===== src/rtl/button_pkg.sv =====
// Shared types and constants for the button event arbiter.
package button_pkg;

  // Per-button auto-repeat state
  typedef enum logic [1:0] {
    IDLE   = 2'd0,
    DELAY  = 2'd1,
    REPEAT = 2'd2
  } btn_state_t;

  // Width of the per-button millisecond counter
  localparam int MS_CNT_W = 16;

  // Default number of buttons served by the arbiter
  localparam int N_BTN_DEFAULT = 4;

endpackage


===== src/rtl/btn_repeat_fsm.sv =====
// Per-button press / auto-repeat sequencer: emits a one-cycle event strobe
// with a flag telling whether it is the initial press or an auto-repeat.
module btn_repeat_fsm
  import button_pkg::*;
#(
  parameter int REPEAT_DELAY_MS = 500,
  parameter int REPEAT_RATE_MS  = 100
) (
  input  logic clk,
  input  logic rst,
  input  logic press,
  input  logic level,
  input  logic ms_tick,
  output logic evt,
  output logic rep
);

  localparam logic [MS_CNT_W-1:0] DELAY_LAST = MS_CNT_W'(REPEAT_DELAY_MS - 1);
  localparam logic [MS_CNT_W-1:0] RATE_LAST  = MS_CNT_W'(REPEAT_RATE_MS - 1);

  btn_state_t            state;
  logic [MS_CNT_W-1:0]   ms_cnt;

  // State, millisecond counter and registered event strobe
  always_ff @(posedge clk or posedge rst) begin
    if (rst) begin
      state  <= IDLE;
      ms_cnt <= '0;
      evt    <= 1'b0;
      rep    <= 1'b0;
    end else begin
      evt <= 1'b0;
      case (state)
        IDLE: begin
          if (press) begin
            evt    <= 1'b1;
            rep    <= 1'b0;
            ms_cnt <= '0;
            state  <= DELAY;
          end
        end
        DELAY: begin
          if (!level) begin
            ms_cnt <= '0;
            state  <= IDLE;
          end else if (ms_tick) begin
            if (ms_cnt == DELAY_LAST) begin
              evt    <= 1'b1;
              rep    <= 1'b1;
              ms_cnt <= '0;
              state  <= REPEAT;
            end else begin
              ms_cnt <= ms_cnt + MS_CNT_W'(1);
            end
          end
        end
        REPEAT: begin
          if (!level) begin
            ms_cnt <= '0;
            state  <= IDLE;
          end else if (ms_tick) begin
            if (ms_cnt == RATE_LAST) begin
              evt    <= 1'b1;
              rep    <= 1'b1;
              ms_cnt <= '0;
            end else begin
              ms_cnt <= ms_cnt + MS_CNT_W'(1);
            end
          end
        end
        default: begin
          ms_cnt <= '0;
          state  <= IDLE;
        end
      endcase
    end
  end

endmodule


===== src/rtl/button_event_arbiter.sv =====
// Collects press / auto-repeat events from N_BTN buttons, parks them in
// per-button pending slots and offers them one at a time on a valid/ready
// output using round-robin arbitration.
module button_event_arbiter
  import button_pkg::*;
#(
  parameter int CLK_FREQ        = 50_000_000,
  parameter int N_BTN           = N_BTN_DEFAULT,
  parameter int REPEAT_DELAY_MS = 500,
  parameter int REPEAT_RATE_MS  = 100
) (
  input  logic                     clk,
  input  logic                     rst,
  input  logic [N_BTN-1:0]         btn_level,
  output logic                     evt_valid,
  input  logic                     evt_ready,
  output logic [$clog2(N_BTN)-1:0] evt_id,
  output logic                     evt_repeat,
  output logic                     drop_pulse
);

  localparam int ID_W    = $clog2(N_BTN);
  localparam int DIV     = CLK_FREQ / 1000;
  localparam int PRESC_W = (DIV > 1) ? $clog2(DIV) : 1;
  localparam logic [PRESC_W-1:0] PRESC_LAST = PRESC_W'(DIV - 1);

  logic [PRESC_W-1:0] presc;
  logic               ms_tick;
  logic [N_BTN-1:0]   prev;
  logic               armed;
  logic [N_BTN-1:0]   press;
  logic [N_BTN-1:0]   fsm_evt;
  logic [N_BTN-1:0]   fsm_rep;
  logic [N_BTN-1:0]   pending;
  logic [N_BTN-1:0]   rep_flag;
  logic [N_BTN-1:0]   pending_nxt;
  logic [N_BTN-1:0]   rep_nxt;
  logic               drop_nxt;
  logic [ID_W-1:0]    ptr;
  logic               grant_any;
  logic [ID_W-1:0]    grant_idx;
  logic [ID_W:0]      probe;
  logic               load;
  logic               grant;

  assign ms_tick = (presc == PRESC_LAST);

  // Free-running millisecond prescaler
  always_ff @(posedge clk or posedge rst) begin
    if (rst) presc <= '0;
    else     presc <= ms_tick ? '0 : presc + PRESC_W'(1);
  end

  // Previous level; armed blocks a press seen on the first cycle after reset
  always_ff @(posedge clk or posedge rst) begin
    if (rst) begin
      prev  <= '0;
      armed <= 1'b0;
    end else begin
      prev  <= btn_level;
      armed <= 1'b1;
    end
  end

  assign press = btn_level & ~prev & {N_BTN{armed}};

  for (genvar i = 0; i < N_BTN; i++) begin : g_fsm
    btn_repeat_fsm #(
      .REPEAT_DELAY_MS (REPEAT_DELAY_MS),
      .REPEAT_RATE_MS  (REPEAT_RATE_MS)
    ) u_fsm (
      .clk     (clk),
      .rst     (rst),
      .press   (press[i]),
      .level   (btn_level[i]),
      .ms_tick (ms_tick),
      .evt     (fsm_evt[i]),
      .rep     (fsm_rep[i])
    );
  end

  assign load  = !evt_valid || evt_ready;
  assign grant = load && grant_any;

  // Round-robin search starting at ptr, wrapping at N_BTN
  always_comb begin
    grant_any = 1'b0;
    grant_idx = '0;
    probe     = '0;
    for (int k = 0; k < N_BTN; k++) begin
      probe = {1'b0, ptr} + (ID_W+1)'(k);
      if (probe >= (ID_W+1)'(N_BTN)) probe = probe - (ID_W+1)'(N_BTN);
      if (!grant_any && pending[probe[ID_W-1:0]]) begin
        grant_any = 1'b1;
        grant_idx = probe[ID_W-1:0];
      end
    end
  end

  // Pending update: grant clears first, so a same-cycle new event wins the slot
  always_comb begin
    pending_nxt = pending;
    rep_nxt     = rep_flag;
    drop_nxt    = 1'b0;
    if (grant) pending_nxt[grant_idx] = 1'b0;
    for (int i = 0; i < N_BTN; i++) begin
      if (fsm_evt[i]) begin
        if (pending_nxt[i]) begin
          drop_nxt = 1'b1;
        end else begin
          pending_nxt[i] = 1'b1;
          rep_nxt[i]     = fsm_rep[i];
        end
      end
    end
  end

  // Pending slots, repeat flags and drop indication
  always_ff @(posedge clk or posedge rst) begin
    if (rst) begin
      pending    <= '0;
      rep_flag   <= '0;
      drop_pulse <= 1'b0;
    end else begin
      pending    <= pending_nxt;
      rep_flag   <= rep_nxt;
      drop_pulse <= drop_nxt;
    end
  end

  // Output register and round-robin pointer
  always_ff @(posedge clk or posedge rst) begin
    if (rst) begin
      evt_valid  <= 1'b0;
      evt_id     <= '0;
      evt_repeat <= 1'b0;
      ptr        <= '0;
    end else if (load) begin
      if (grant_any) begin
        evt_valid  <= 1'b1;
        evt_id     <= grant_idx;
        evt_repeat <= rep_flag[grant_idx];
        ptr        <= (grant_idx == ID_W'(N_BTN - 1)) ? '0 : grant_idx + ID_W'(1);
      end else begin
        evt_valid  <= 1'b0;
      end
    end
  end

endmodule


===== config.mk =====
export PLATFORM = asap7
export DESIGN_NAME = button_event_arbiter
export DESIGN_NICKNAME = d
export VERILOG_FILES = /design/src/rtl/button_pkg.sv /design/src/rtl/btn_repeat_fsm.sv /design/src/rtl/button_event_arbiter.sv
export SDC_FILE = /design/constraint.sdc
export NUM_CORES = 1
export LEC_CHECK = 0
export ABC_AREA = 1
export BUFFER_PORTS_ARGS = -buffer_cell BUFx3_ASAP7_75t_R
export CAP_MARGIN = 20
export CORE_MARGIN = 2
export CORE_UTILIZATION = 42
export CORNER = BC
export CTS_BUF_LIST = BUFx8_ASAP7_75t_R
export CTS_CLUSTER_DIAMETER = 40
export DETAILED_ROUTE_END_ITERATION = 12
export SLEW_MARGIN = 20
export SYNTH_ARGS = -nofsm -noshare
export SYNTH_HDL_FRONTEND = slang
export SYNTH_SLANG_ARGS = --single-unit

===== constraint.sdc =====
# times in ps, capacitances in fF
create_clock -name clk -period 339 [get_ports clk]
set_input_delay 67.8 -clock clk [delete_from_list [all_inputs] [get_ports clk]]
set_output_delay 67.8 -clock clk [all_outputs]
set_load 0.5 [all_outputs]

* Word-level counts from Yosys, hierarchy flattened
Cells that the tools add are included. Widths: inputs -> output; s select.
Word-level totals: register bits after elaboration 116, output and inout bits 5
Operators by class: bitwise gates (word level) 9, equality and inequality tests 62, $add $sub $neg 13, mux-type cells 160, $lt $le $gt $ge 10, reductions and logical operators 35
Operators with widths (number):
- $mux 16 | 29
- $pmux 16 s3 | 4
- $add 16x1->16 const B | 5
- $mux 1 | 79
- $eq 16x7->1 const B | 4
- $eq 16x9->1 const B | 4
- $mux 2 | 29
- $ne 2x2->1 const B | 24
- $reduce_and 8->1 | 4
- $ne 3x3->1 const B | 8
- $pmux 1 s3 | 8
- $pmux 2 s3 | 4
- $eq 16x16->1 const B | 1
- $ne 2x1->1 const B | 8
- $reduce_and 4->1 | 4
- $lt 2x3->1 const B | 5
- $and 4x4->4 | 3
- $ne 3x2->1 const B | 4
- $reduce_and 3->1 | 4
- $reduce_bool 3->1 | 4
- $bmux 1 s2 | 5
- $eq 2x2->1 const B | 5
- $reduce_and 2->1 | 5
- $ge 3x3->1 const B | 3
- other kinds (15) | 36

* Longest topological paths before layout
Gate-level depths: netlist (run 1).
word-level depth 29, depth in mapped cells 13

* Cells and area by module
Synthesis (run 1) repeated with hierarchy kept, for this count alone.
Second synthesis, totals: cell total of the unflattened synthesis 902, area total of the unflattened synthesis 127.283 um^2
Modules (own cells, without submodules):
- btn_repeat_fsm | times used 4, cells an instance 172, area an instance 24.159 um^2, sequential area each 7.582 um^2
- button_event_arbiter | times used 1, cells an instance 214, area an instance 30.647 um^2, sequential area each 13.647 um^2

* Least setup slack after synthesis (run 1)
OpenSTA, ideal clock, no wires.
path type reg-to-reg, from register pending[2], to register rep_flag[2], period minus slack after synthesis 239.7 ps, arrival time 225.1 ps, path buffers 0, library setup time 14.6 ps, path slack 99.3 ps, stages on the path, launching flop included 11, cells stage by stage DFFASRHQNx1 INVx1 NOR2x1 NOR2x2 NOR2x2 NAND2x1 OAI21x1 AOI21x1 AOI21x1 OA21x2 NOR2x2
On the way: word-level cells in the longest chain between the ends 21
Ends and longest elaborated chain:
- start, declared | line button_event_arbiter.sv:34 | logic [N_BTN-1:0] pending;
- start signal, assigned | line button_event_arbiter.sv:125 | pending <= pending_nxt;
- $bmux 1 s2 | line button_event_arbiter.sv:93 | if (!grant_any && pending[probe[ID_W-1:0]]) begin
- $mux 1 (implied by the code) | line button_event_arbiter.sv:93
- $mux 1 | line button_event_arbiter.sv:93
- $logic_not 1->1 | line button_event_arbiter.sv:93
- $logic_and 1x1->1 | line button_event_arbiter.sv:93
- $mux 1 | line button_event_arbiter.sv:93
- $logic_not 1->1 | line button_event_arbiter.sv:93
- $logic_and 1x1->1 | line button_event_arbiter.sv:93
- [5 not listed]
- $logic_and 1x1->1 (implied by the code) | line button_event_arbiter.sv:105 | if (grant) pending_nxt[grant_idx] = 1'b0;
- $mux 1 (implied by the code) | line button_event_arbiter.sv:105
- $demux 1 s2 | line button_event_arbiter.sv:105
- $not 4->4 (no line)
- $and 4x4->4 (no line)
- $mux 4 (*) | line button_event_arbiter.sv:105
- $not 1->1 (no line) (*)
- $reduce_and 2->1 (no line) (*)
- end signal, assigned | line button_event_arbiter.sv:126 | rep_flag <= rep_nxt;
- end, declared | line button_event_arbiter.sv:35 | logic [N_BTN-1:0] rep_flag;
Mark *: on every way between the ends. The rest lies on a longest branch, timed or not. The select of a mux whose other input is x is not followed. A chain may end at the register's enable or synchronous reset.

* Worst setup path in the final report (run 1)
from register presc[0], to register g_fsm[3].u_fsm.ms_cnt[1]
On the way: word-level cells in the longest chain between the ends 3
Ends and longest elaborated chain:
- start, declared | line button_event_arbiter.sv:27 | logic [PRESC_W-1:0] presc;
- start signal, assigned | line button_event_arbiter.sv:51 | else presc <= ms_tick ? '0 : presc + PRESC_W'(1);
- $eq 16x16->1 (*) | line button_event_arbiter.sv:46 | assign ms_tick = (presc == PRESC_LAST);
- $ne 3x3->1 (no line)
- $reduce_and 3->1 (no line) (*)
- end signal, assigned | line btn_repeat_fsm.sv:53 | ms_cnt <= ms_cnt + MS_CNT_W'(1);
- end signal, assigned | line btn_repeat_fsm.sv:67 | ms_cnt <= ms_cnt + MS_CNT_W'(1);
- end, declared | line btn_repeat_fsm.sv:22 | logic [MS_CNT_W-1:0] ms_cnt;
Mark *: on every way between the ends. The rest lies on a longest branch, timed or not.

==> impl_metrics.json, run 1 <==
{
  "status": "completed",
  "hold_viol": 0,
  "first_iter_violations": 145,
  "finalCritPeriodShare": 0.873,
  "rsz0062_at_grt": "false",
  "slowest_stage": "DFFASRHQNx1",
  "place_congestion": 0.536,
  "yosys-top-cells-area": "DFFASRHQNx1, NOR2x1, NAND2x1, OAI21x1, XOR2x2",
  "wl_m3_um": 840,
  "worstSetupEndpoint": "g_fsm[3].u_fsm.ms_cnt[1]$_DFFE_PP0P_",
  "placed_cells": 1067,
  "synth_common_cells": "INVx1, DFFASRHQNx1, NOR2x1",
  "crit_family": "simple AND/OR/NAND/NOR gates",
  "syn_to_final_growth_pct": 11.6,
  "synthXorXnorAreaFrac": 0.0508,
  "synthCells": 830,
  "cp-startpoint": "presc[0]$_DFF_PP0_",
  "die_h_um": 20.2,
  "clk-insertion-delay-late_ps": 48,
  "vias": 7054,
  "grt_pass1_vias": 6383,
  "synth-adder-area-share": 0,
  "start_kind": "flip-flop",
  "ir_worst_vdd_uv": 10300,
  "routed_via_density": 6.42,
  "async_flop_share": 1.00,
  "drive_above_1_share": 0.192,
  "seq_area_frac_synth": 0.398,
  "cp_num_cells": 8,
  "max_freq_mhz": 3380,
  "hpwl_um": 1310,
  "overflow": 0,
  "crit_buf_inv": 1,
  "hold_class": "input pin to flip-flop",
  "dr.pass1.iters": 4,
  "synth_area_per_cell_um2": 0.133,
  "crit_chain": "NOR2x1 > AND3x1 > AND4x1 > NOR2x1 > NOR2x1 > INVx1 > OA21x2 > NOR2x1",
  "dieArea_um2": 409,
  "portBuffers": 11,
  "tightest_slew_ps": 120,
  "die_w_um": 20.2,
  "track_usage": 0.0534,
  "antenna_left": 0,
  "synth_top_area_frac": 0.398,
  "diodes": 0,
  "finalWirelength_um": 1750,
  "cts_tree": "built",
  "critPathMostFrequentCell": "NOR2x1",
  "slew_viol_final": 0,
  "synth_comb_area_leader": "simple AND/OR/NAND/NOR gates",
  "route.m4.wl_um": 96,
  "cts_setup_buffers": 0,
  "fp-row-count": 59,
  "synth_top_area_cell": "DFFASRHQNx1",
  "core-area_um2": 257,
  "htreeDepth": 4,
  "numCtsBuffers": 17,
  "reg2reg_from": "presc[0]$_DFF_PP0_",
  "io_pins": 12,
  "rr_worst_depth": 8,
  "wire_per_inst_um": 1.60,
  "ctsHoldBuffers": 0,
  "critPathMaxFanout": 14,
  "rr_endpoint": "g_fsm[3].u_fsm.ms_cnt[1]$_DFFE_PP0P_",
  "drc": 0,
  "critPathKind": "flip-flop to flip-flop",
  "cap_violations": 0,
  "tns_ps": 0,
  "cts_buffer_depth": 2,
  "crit_arrival_ps": 328,
  "root_buffer": "BUFx8",
  "cp.required_ps": 371,
  "leakage_nw": 61.4,
  "yosysMostFrequentCell": "INVx1",
  "rrSetupSlack_ps": 43,
  "critPathMaxStageDelay_ps": 49,
  "grt_max_degree": 46,
  "power_density_nw_per_um2": 17200,
  "syn_area_um2": 111,
  "final_nets": 975,
  "ys_ff_latch": 116,
  "yosys_warnings": 1,
  "setup_viol": 0,
  "stdcell_count": 1099,
  "synth_compound_area_frac": 0.158,
  "cts.sink_count": 116,
  "slew_headroom": 0.626,
  "ys_types": 38,
  "wl_m2_um": 797,
  "cts.reportedPaths.clkPinSlew_ps": 12,
  "synthFlopType": "DFFASRHQNx1",
  "finalCriticalPeriod_ps": 296,
  "grt_pass1_wl_um": 2950,
  "synth-simple-area-share": 0.330,
  "cts_resized": 0,
  "skew_ps": 3.65,
  "start_util": 0.430,
  "worstSetupEndpointType": "flip-flop"
}
area by class of cell:
cell class / instances / area (um^2)
repair buffers: 19 / 1.66
flip-flops and latches: 116 / 44.0
inverters: 122 / 5.50
fillers: 1345 / 134
clock buffers: 19 / 3.32
multi-input cells: 575 / 59.6
tie cells: 117 / 5.12
well taps: 118 / 3.44
clock inverters: 13 / 0.802
worst reg2reg max path, delay by kind of cell (launching register included):
kind | cells | stage delay (ps)
AND/OR/NAND/NOR | 6 | 168
flip-flops | 1 | 49
buffers and inverters | 1 | 40
AO/OA/AOI/OAI | 1 | 25
flip-flops by register name, summed over array words and instances (netlist names):
name                cells
g_fsm.u_fsm.rep         4
armed                   1
presc                  16
g_fsm.u_fsm.evt         4
g_fsm.u_fsm.ms_cnt     64
rep_flag                4
evt_valid               1
ptr                     2
drop_pulse              1
evt_id                  2
evt_repeat              1
pending                 4
g_fsm.u_fsm.state       8
prev                    4
per-layer routing:
layer,vias up,GRT usage,share of wire
M5,0,0.0125,0.011
M7,-,0,0
M2,3957,0.134,0.45
M1,2861,-,-
M4,19,0.0147,0.055
M6,0,0,0
M3,217,0.100,0.48
placed cells by master (no fill, tap or decap), types with 22 or more instances in the layout:
cell type and count:
AOI21x1 25, AND3x1 51, NAND2x1 90, INVx1 118, OAI21x1 44, AND4x1 22
AO21x1 53, NOR2x1 107, AND2x2 47, TIEHIx1 117, XOR2x2 32, DFFASRHQNx1 116
OA21x2 22
worst min path at each step:
| stage | startpoint | to | slack, ps | cells after the start |
|---|---|---|---|---|
| 2_1_floorplan | presc[0]$_DFF_PP0_ | presc[0]$_DFF_PP0_ | 35 | 0 |
| 3_3_place_gp | presc[0]$_DFF_PP0_ | presc[0]$_DFF_PP0_ | 37 | 0 |
| 3_5_place_dp | presc[0]$_DFF_PP0_ | presc[0]$_DFF_PP0_ | 38 | 0 |
| 4_1_cts | btn_level[3] | prev[3]$_DFF_PP0_ | 20 | 1 |
| 5_1_grt | btn_level[3] | prev[3]$_DFF_PP0_ | 19 | 1 |
| 6_report | btn_level[3] | prev[3]$_DFF_PP0_ | 22 | 1 |
cell families after synthesis:
kind of cell	Yosys count
simple gates	380
compound gates	160
buf+inv	138
flops	116
xor+xnor	35
other cells	1
per-stage QoR:
stage	cell area (um^2)	utilization	power (mW)	setup WS, ps	hold WS, ps
final	123	0.480	2.12	43.1	21.8
after CTS	123	0.480	2.15	43.3	19.7
after global routing	123	0.480	2.22	29.9	18.6
after detailed placement	119	0.464	1.67	47.0	37.6
after floorplan	116	-	1.58	56.5	35.0
after global placement	119	0.464	1.66	51.2	36.8
where the power goes:
| group | internal (mW) | leakage [nW] | switching [mW] |
|---|---|---|---|
| clock network | 0.265 | 3.36 | 0.208 |
| registers | 0.459 | 12.2 | 0.0760 |
| logic | 0.373 | 45.9 | 0.744 |
(Power assumes the default switching activity.)
==> run 2: changes to the inputs <==
Settings changed: ABC_AREA 1 to default.
==> impl_metrics.json, run 2 <==
{
  "yosys_warnings": 1,
  "start_kind": "flip-flop",
  "diodes": 0,
  "finalCriticalPeriod_ps": 292,
  "routed_via_density": 6.85,
  "root_buffer": "BUFx8",
  "synthFlopType": "DFFASRHQNx1",
  "slew_headroom": 0.697,
  "status": "completed",
  "grt_pass1_wl_um": 2520,
  "dieArea_um2": 349,
  "reg.largest.list": "g_fsm.u_fsm.ms_cnt (64), presc (16), g_fsm.u_fsm.state (8)",
  "place_congestion": 0.551,
  "antenna_left": 0,
  "first_iter_violations": 110,
  "p_switching_mw": 0.491,
  "dr.pass1.iters": 3,
  "leakage_nw": 48.3,
  "hold_viol": 0,
  "multi_input_area_um2": 42.2,
  "wl_m2_um": 607,
  "yosysMostFrequentCell": "DFFASRHQNx1",
  "drc": 0,
  "fillers": 1091,
  "wl_m3_um": 774,
  "regArea_um2": 44.0,
  "io_pins": 12,
  "finalCritPeriodShare": 0.860,
  "regMostFlops": "g_fsm.u_fsm.ms_cnt",
  "finalWirelength_um": 1470,
  "ctsHoldBuffers": 0,
  "wire_per_inst_um": 1.72,
  "critPathKind": "flip-flop to flip-flop",
  "hpwl_um": 1040,
  "p_sw_frac": 0.355,
  "core-area_um2": 209,
  "drive_above_1_share": 0.246,
  "final_nets": 742,
  "hold_class": "input pin to flip-flop",
  "cts_tree": "built",
  "synth_common_cells": "DFFASRHQNx1, INVx1, AND3x1",
  "vias": 5852,
  "tns_ps": 0,
  "ir_worst_vdd_uv": 4640,
  "start_util": 0.433,
  "cap_violations": 0,
  "portBuffers": 11,
  "worstSetupEndpointType": "flip-flop",
  "whs_ps": 23.9,
  "p_clk_frac": 0.351,
  "cts.reportedPaths.clkPinSlew_ps": 11,
  "cts.sink_count": 116,
  "ys_types": 35,
  "power_density_nw_per_um2": 13400,
  "cts_resized": 0,
  "numCtsBuffers": 17,
  "syn_to_final_growth_pct": 13.9,
  "max_freq_mhz": 3430,
  "tightest_slew_ps": 96.9,
  "synth_area_per_cell_um2": 0.150,
  "final_cell_mix": "TIEHIx1, DFFASRHQNx1, INVx1",
  "internal_power_mw": 0.892,
  "route.m4.wl_um": 63,
  "synthCells": 602,
  "setup_viol": 0,
  "grt_pass1_vias": 5505,
  "synth_top_area_cell": "DFFASRHQNx1",
  "track_usage": 0.0536,
  "die_h_um": 18.7,
  "rsz0062_at_grt": "false",
  "p_comb_frac": 0.285,
  "overflow": 0,
  "fp-row-count": 53,
  "largest_reg_flops": 64,
  "clk-insertion-delay-late_ps": 48,
  "synth_top_area_frac": 0.486,
  "async_flop_share": 1.00,
  "seq_area_frac_synth": 0.486,
  "ys_ff_latch": 116,
  "yosys-top-cells-area": "DFFASRHQNx1, AND3x1, OAI21x1, AND2x2, XOR2x2",
  "die_w_um": 18.7,
  "critPathMaxFanout": 18,
  "cp.required_ps": 380,
  "syn_area_um2": 90.4,
  "seq_power_share": 0.364,
  "htreeDepth": 4,
  "power.total_mw": 1.38,
  "fin_util": 0.494,
  "cts_setup_buffers": 0,
  "final_common_cell": "TIEHIx1",
  "skew_ps": 3.70,
  "grt_max_degree": 51,
  "cts_buffer_depth": 2,
  "crit_arrival_ps": 333,
  "slew_viol_final": 0
}
==> run 2: cell types whose count changed after synthesis, sizes merged, moves of 17 or more <==
cell,change
NAND2,-73
AO21,-25
NOR2,-91
AOI21,-17
INV,-55
OR3,+22
==> run 2: kinds of logic after synthesis <==
group,Yosys count,share of synthesized area
simple gates,250,0.257
compound gates,113,0.143
other cells,1,0.000484
xor+xnor,38,0.0674
buf+inv,84,0.0468
flops,116,0.486
==> run 2: power groups by stage <==
stage | Sequential, mW | Clock [mW] | Combinational, mW
floorplan | 0.485 | 0 | 0.380
global placement | 0.510 | 0 | 0.391
detailed placement | 0.511 | 0 | 0.394
CTS | 0.504 | 0.493 | 0.395
global route | 0.510 | 0.511 | 0.415
finish | 0.504 | 0.485 | 0.394
==> run 2: final cells by class <==
cell class                      instances  share of cell area
Inverter                               67              0.0286
Tie cell                              117              0.0497
Clock buffer                           20              0.0340
Multi-Input combinational cell        401               0.410
Clock inverter                         12             0.00736
Tap cell                              106              0.0300
Timing Repair Buffer                   15              0.0139
Sequential cell                       116               0.427
==> run 2: worst paths after layout <==
kind | cells after the start | end | slack [ps] | from
min reg2reg | 1 | pending[2]$_DFF_PP0_ | 37 | g_fsm[2].u_fsm.evt$_DFF_PP0_
min in group asynchronous | 2 | g_fsm[0].u_fsm.ms_cnt[9]$_DFFE_PP0P_ | 33 | rst
min | 1 | prev[2]$_DFF_PP0_ | 24 | btn_level[2]
max in group asynchronous | 3 | g_fsm[3].u_fsm.ms_cnt[0]$_DFFE_PP0P_ | 234 | rst
max reg2reg | 6 | g_fsm[3].u_fsm.ms_cnt[0]$_DFFE_PP0P_ | 47 | presc[0]$_DFF_PP0_
max | 6 | g_fsm[3].u_fsm.ms_cnt[0]$_DFFE_PP0P_ | 47 | presc[0]$_DFF_PP0_
==> run 2: critical path: stages, from the launching register on <==
cell	delay [ps]
DFFASRHQNx1	54
OR4x2	45
OR4x2	55
OA211x2	31
OR4x1	50
BUFx3	28
AND2x2	17
==> run 2: per-layer routing <==
metal / part of all wire / global-route usage / vias to the layer above
M1: - / - / 2244
M5: 0.016 / 0.0132 / 2
M3: 0.53 / 0.112 / 166
M6: 0 / 0 / 0
M4: 0.043 / 0.0161 / 24
M7: 0 / 0 / -
M2: 0.41 / 0.119 / 3416
==> run 2: metrics by stage <==
step | setup slack [ps] | area, um^2 | instances
4_1_cts | 46.8 | 103 | 854
3_5_place_dp | 50.0 | 98.7 | 822
3_3_place_gp | 54.7 | 98.7 | 822
6_report | 47.4 | 103 | 854
2_1_floorplan | 56.5 | 95.5 | 718
5_1_grt | 37.7 | 103 | 854
==> run 3: changes to the inputs <==
Settings changed: CTS_BUF_LIST BUFx8_ASAP7_75t_R to BUFx16f_ASAP7_75t_R.
==> impl_metrics.json, run 3 (synthesis gave the netlist of run 2 again) <==
{
  "cts_resized": 0,
  "first_iter_violations": 116,
  "whs_ps": 23.5,
  "tightest_slew_ps": 98.8,
  "crit_arrival_ps": 332,
  "final_common_cell": "TIEHIx1",
  "antenna_left": 0,
  "rsz0062_at_grt": "false",
  "slew_viol_final": 0,
  "critPathMaxFanout": 18,
  "diodes": 0,
  "critPathKind": "flip-flop to flip-flop",
  "p_sw_frac": 0.332,
  "numCtsBuffers": 17,
  "wire_per_inst_um": 1.73,
  "internal_power_mw": 1.09,
  "routed_via_density": 6.91,
  "multi_input_area_um2": 42.2,
  "rr_endpoint": "g_fsm[0].u_fsm.ms_cnt[8]$_DFFE_PP0P_",
  "cap_violations": 0,
  "reg2reg_from": "presc[0]$_DFF_PP0_",
  "overflow": 0,
  "placed_cells": 822,
  "skew_ps": 7.14,
  "drc": 0,
  "final_nets": 742,
  "finalCritPeriodShare": 0.872,
  "cts.reportedPaths.clkPinSlew_ps": 8,
  "dr.pass1.iters": 3,
  "grt_max_degree": 51,
  "grt_pass1_vias": 5522,
  "max_freq_mhz": 3380,
  "setup_viol": 0,
  "p_clk_frac": 0.447,
  "clk-insertion-delay-late_ps": 48,
  "core-area_um2": 209,
  "die_h_um": 18.7,
  "hold_viol": 0,
  "syn_to_final_growth_pct": 16.3,
  "track_usage": 0.0540,
  "largest_reg_flops": 64,
  "place_congestion": 0.551,
  "power_density_nw_per_um2": 15500,
  "start_kind": "flip-flop",
  "min_to": "prev[1]$_DFF_PP0_",
  "cp.required_ps": 376,
  "hold_class": "input pin to flip-flop",
  "stdcell_count": 854,
  "cts_tree": "built",
  "regMostFlops": "g_fsm.u_fsm.ms_cnt",
  "finalCriticalPeriod_ps": 296,
  "cts.sink_count": 116,
  "fillers": 1083,
  "fp-row-count": 53,
  "regArea_um2": 44.0,
  "leakage_nw": 50.9,
  "portBuffers": 11,
  "tns_ps": 0,
  "status": "completed",
  "p_comb_frac": 0.242,
  "cts_buffer_depth": 2,
  "htreeDepth": 4,
  "hpwl_um": 1040,
  "p_switching_mw": 0.540,
  "io_pins": 12,
  "worstSetupEndpointType": "flip-flop",
  "vias": 5905,
  "rr_worst_depth": 5,
  "ctsHoldBuffers": 0,
  "root_buffer": "BUFx16f",
  "finalWirelength_um": 1480,
  "reg.largest.list": "g_fsm.u_fsm.ms_cnt (64), presc (16), g_fsm.u_fsm.state (8)",
  "final_cell_mix": "TIEHIx1, DFFASRHQNx1, INVx1",
  "seq_power_share": 0.310,
  "dieArea_um2": 349,
  "ir_worst_vdd_uv": 6560,
  "hp-start": "btn_level[1]",
  "whs_path_depth": 1,
  "cts_setup_buffers": 0,
  "rrSetupSlack_ps": 43,
  "drive_above_1_share": 0.246,
  "grt_pass1_wl_um": 2530,
  "slew_headroom": 0.691,
  "die_w_um": 18.7,
  "start_util": 0.433
}
-- run 3: metal layers --
layer	part of all wire	global-route usage	wire, um	vias up
M3	0.53	0.114	777	157
M2	0.42	0.119	615	3483
M1	-	-	-	2244
M7	0	0	0	-
M4	0.042	0.0181	62	19
M5	0.014	0.0122	21	2
M6	0	0	0	0
-- run 3: stage by stage --
| stage | cell area, um^2 | setup slack (ps) | power [mW] | utilization |
|---|---|---|---|---|
| finish | 105 | 43.5 | 1.63 | 0.504 |
| global route | 105 | 34.0 | 1.68 | 0.504 |
| CTS | 105 | 41.6 | 1.64 | 0.504 |
| detailed placement | 98.7 | 50.0 | 0.906 | 0.473 |
| global placement | 98.7 | 54.7 | 0.901 | 0.473 |
| floorplan | 95.5 | 56.5 | 0.864 | - |
-- run 3: power groups by stage --
stage                     clock [mW]  combinational [mW]  sequential (mW)
after floorplan                    0               0.380            0.485
after global placement             0               0.391            0.510
after CTS                      0.737               0.396            0.506
final                          0.728               0.394            0.505
after global routing           0.758               0.416            0.511
after detailed placement           0               0.394            0.511
-- run 3: cell type report --
class                      count  area share
sequential                   116       0.418
multi-input combinational    401       0.401
clock buffer                  17      0.0519
tie                          117      0.0487
tap                          106      0.0294
inverter                      67      0.0280
timing repair buffer          15      0.0136
clock inverter                15     0.00888
-- run 3: how the worst max path moves through the flow --
stage | endpoint | slack [ps] | start
2_1_floorplan | armed$_DFF_PP0_ | 56 | rst
3_3_place_gp | g_fsm[0].u_fsm.ms_cnt[8]$_DFFE_PP0P_ | 55 | presc[0]$_DFF_PP0_
3_5_place_dp | g_fsm[0].u_fsm.ms_cnt[8]$_DFFE_PP0P_ | 50 | presc[0]$_DFF_PP0_
4_1_cts | g_fsm[0].u_fsm.ms_cnt[8]$_DFFE_PP0P_ | 42 | presc[0]$_DFF_PP0_
5_1_grt | g_fsm[0].u_fsm.ms_cnt[8]$_DFFE_PP0P_ | 34 | presc[0]$_DFF_PP0_
6_report | g_fsm[0].u_fsm.ms_cnt[8]$_DFFE_PP0P_ | 43 | presc[0]$_DFF_PP0_
-- run 3: worst max-delay path, stage by stage, from the launching register on --
cell and delay (ps):
DFFASRHQNx1 53, OR4x2 45, OR4x2 55, AO21x1 37
AO21x1 46, OA211x2 46
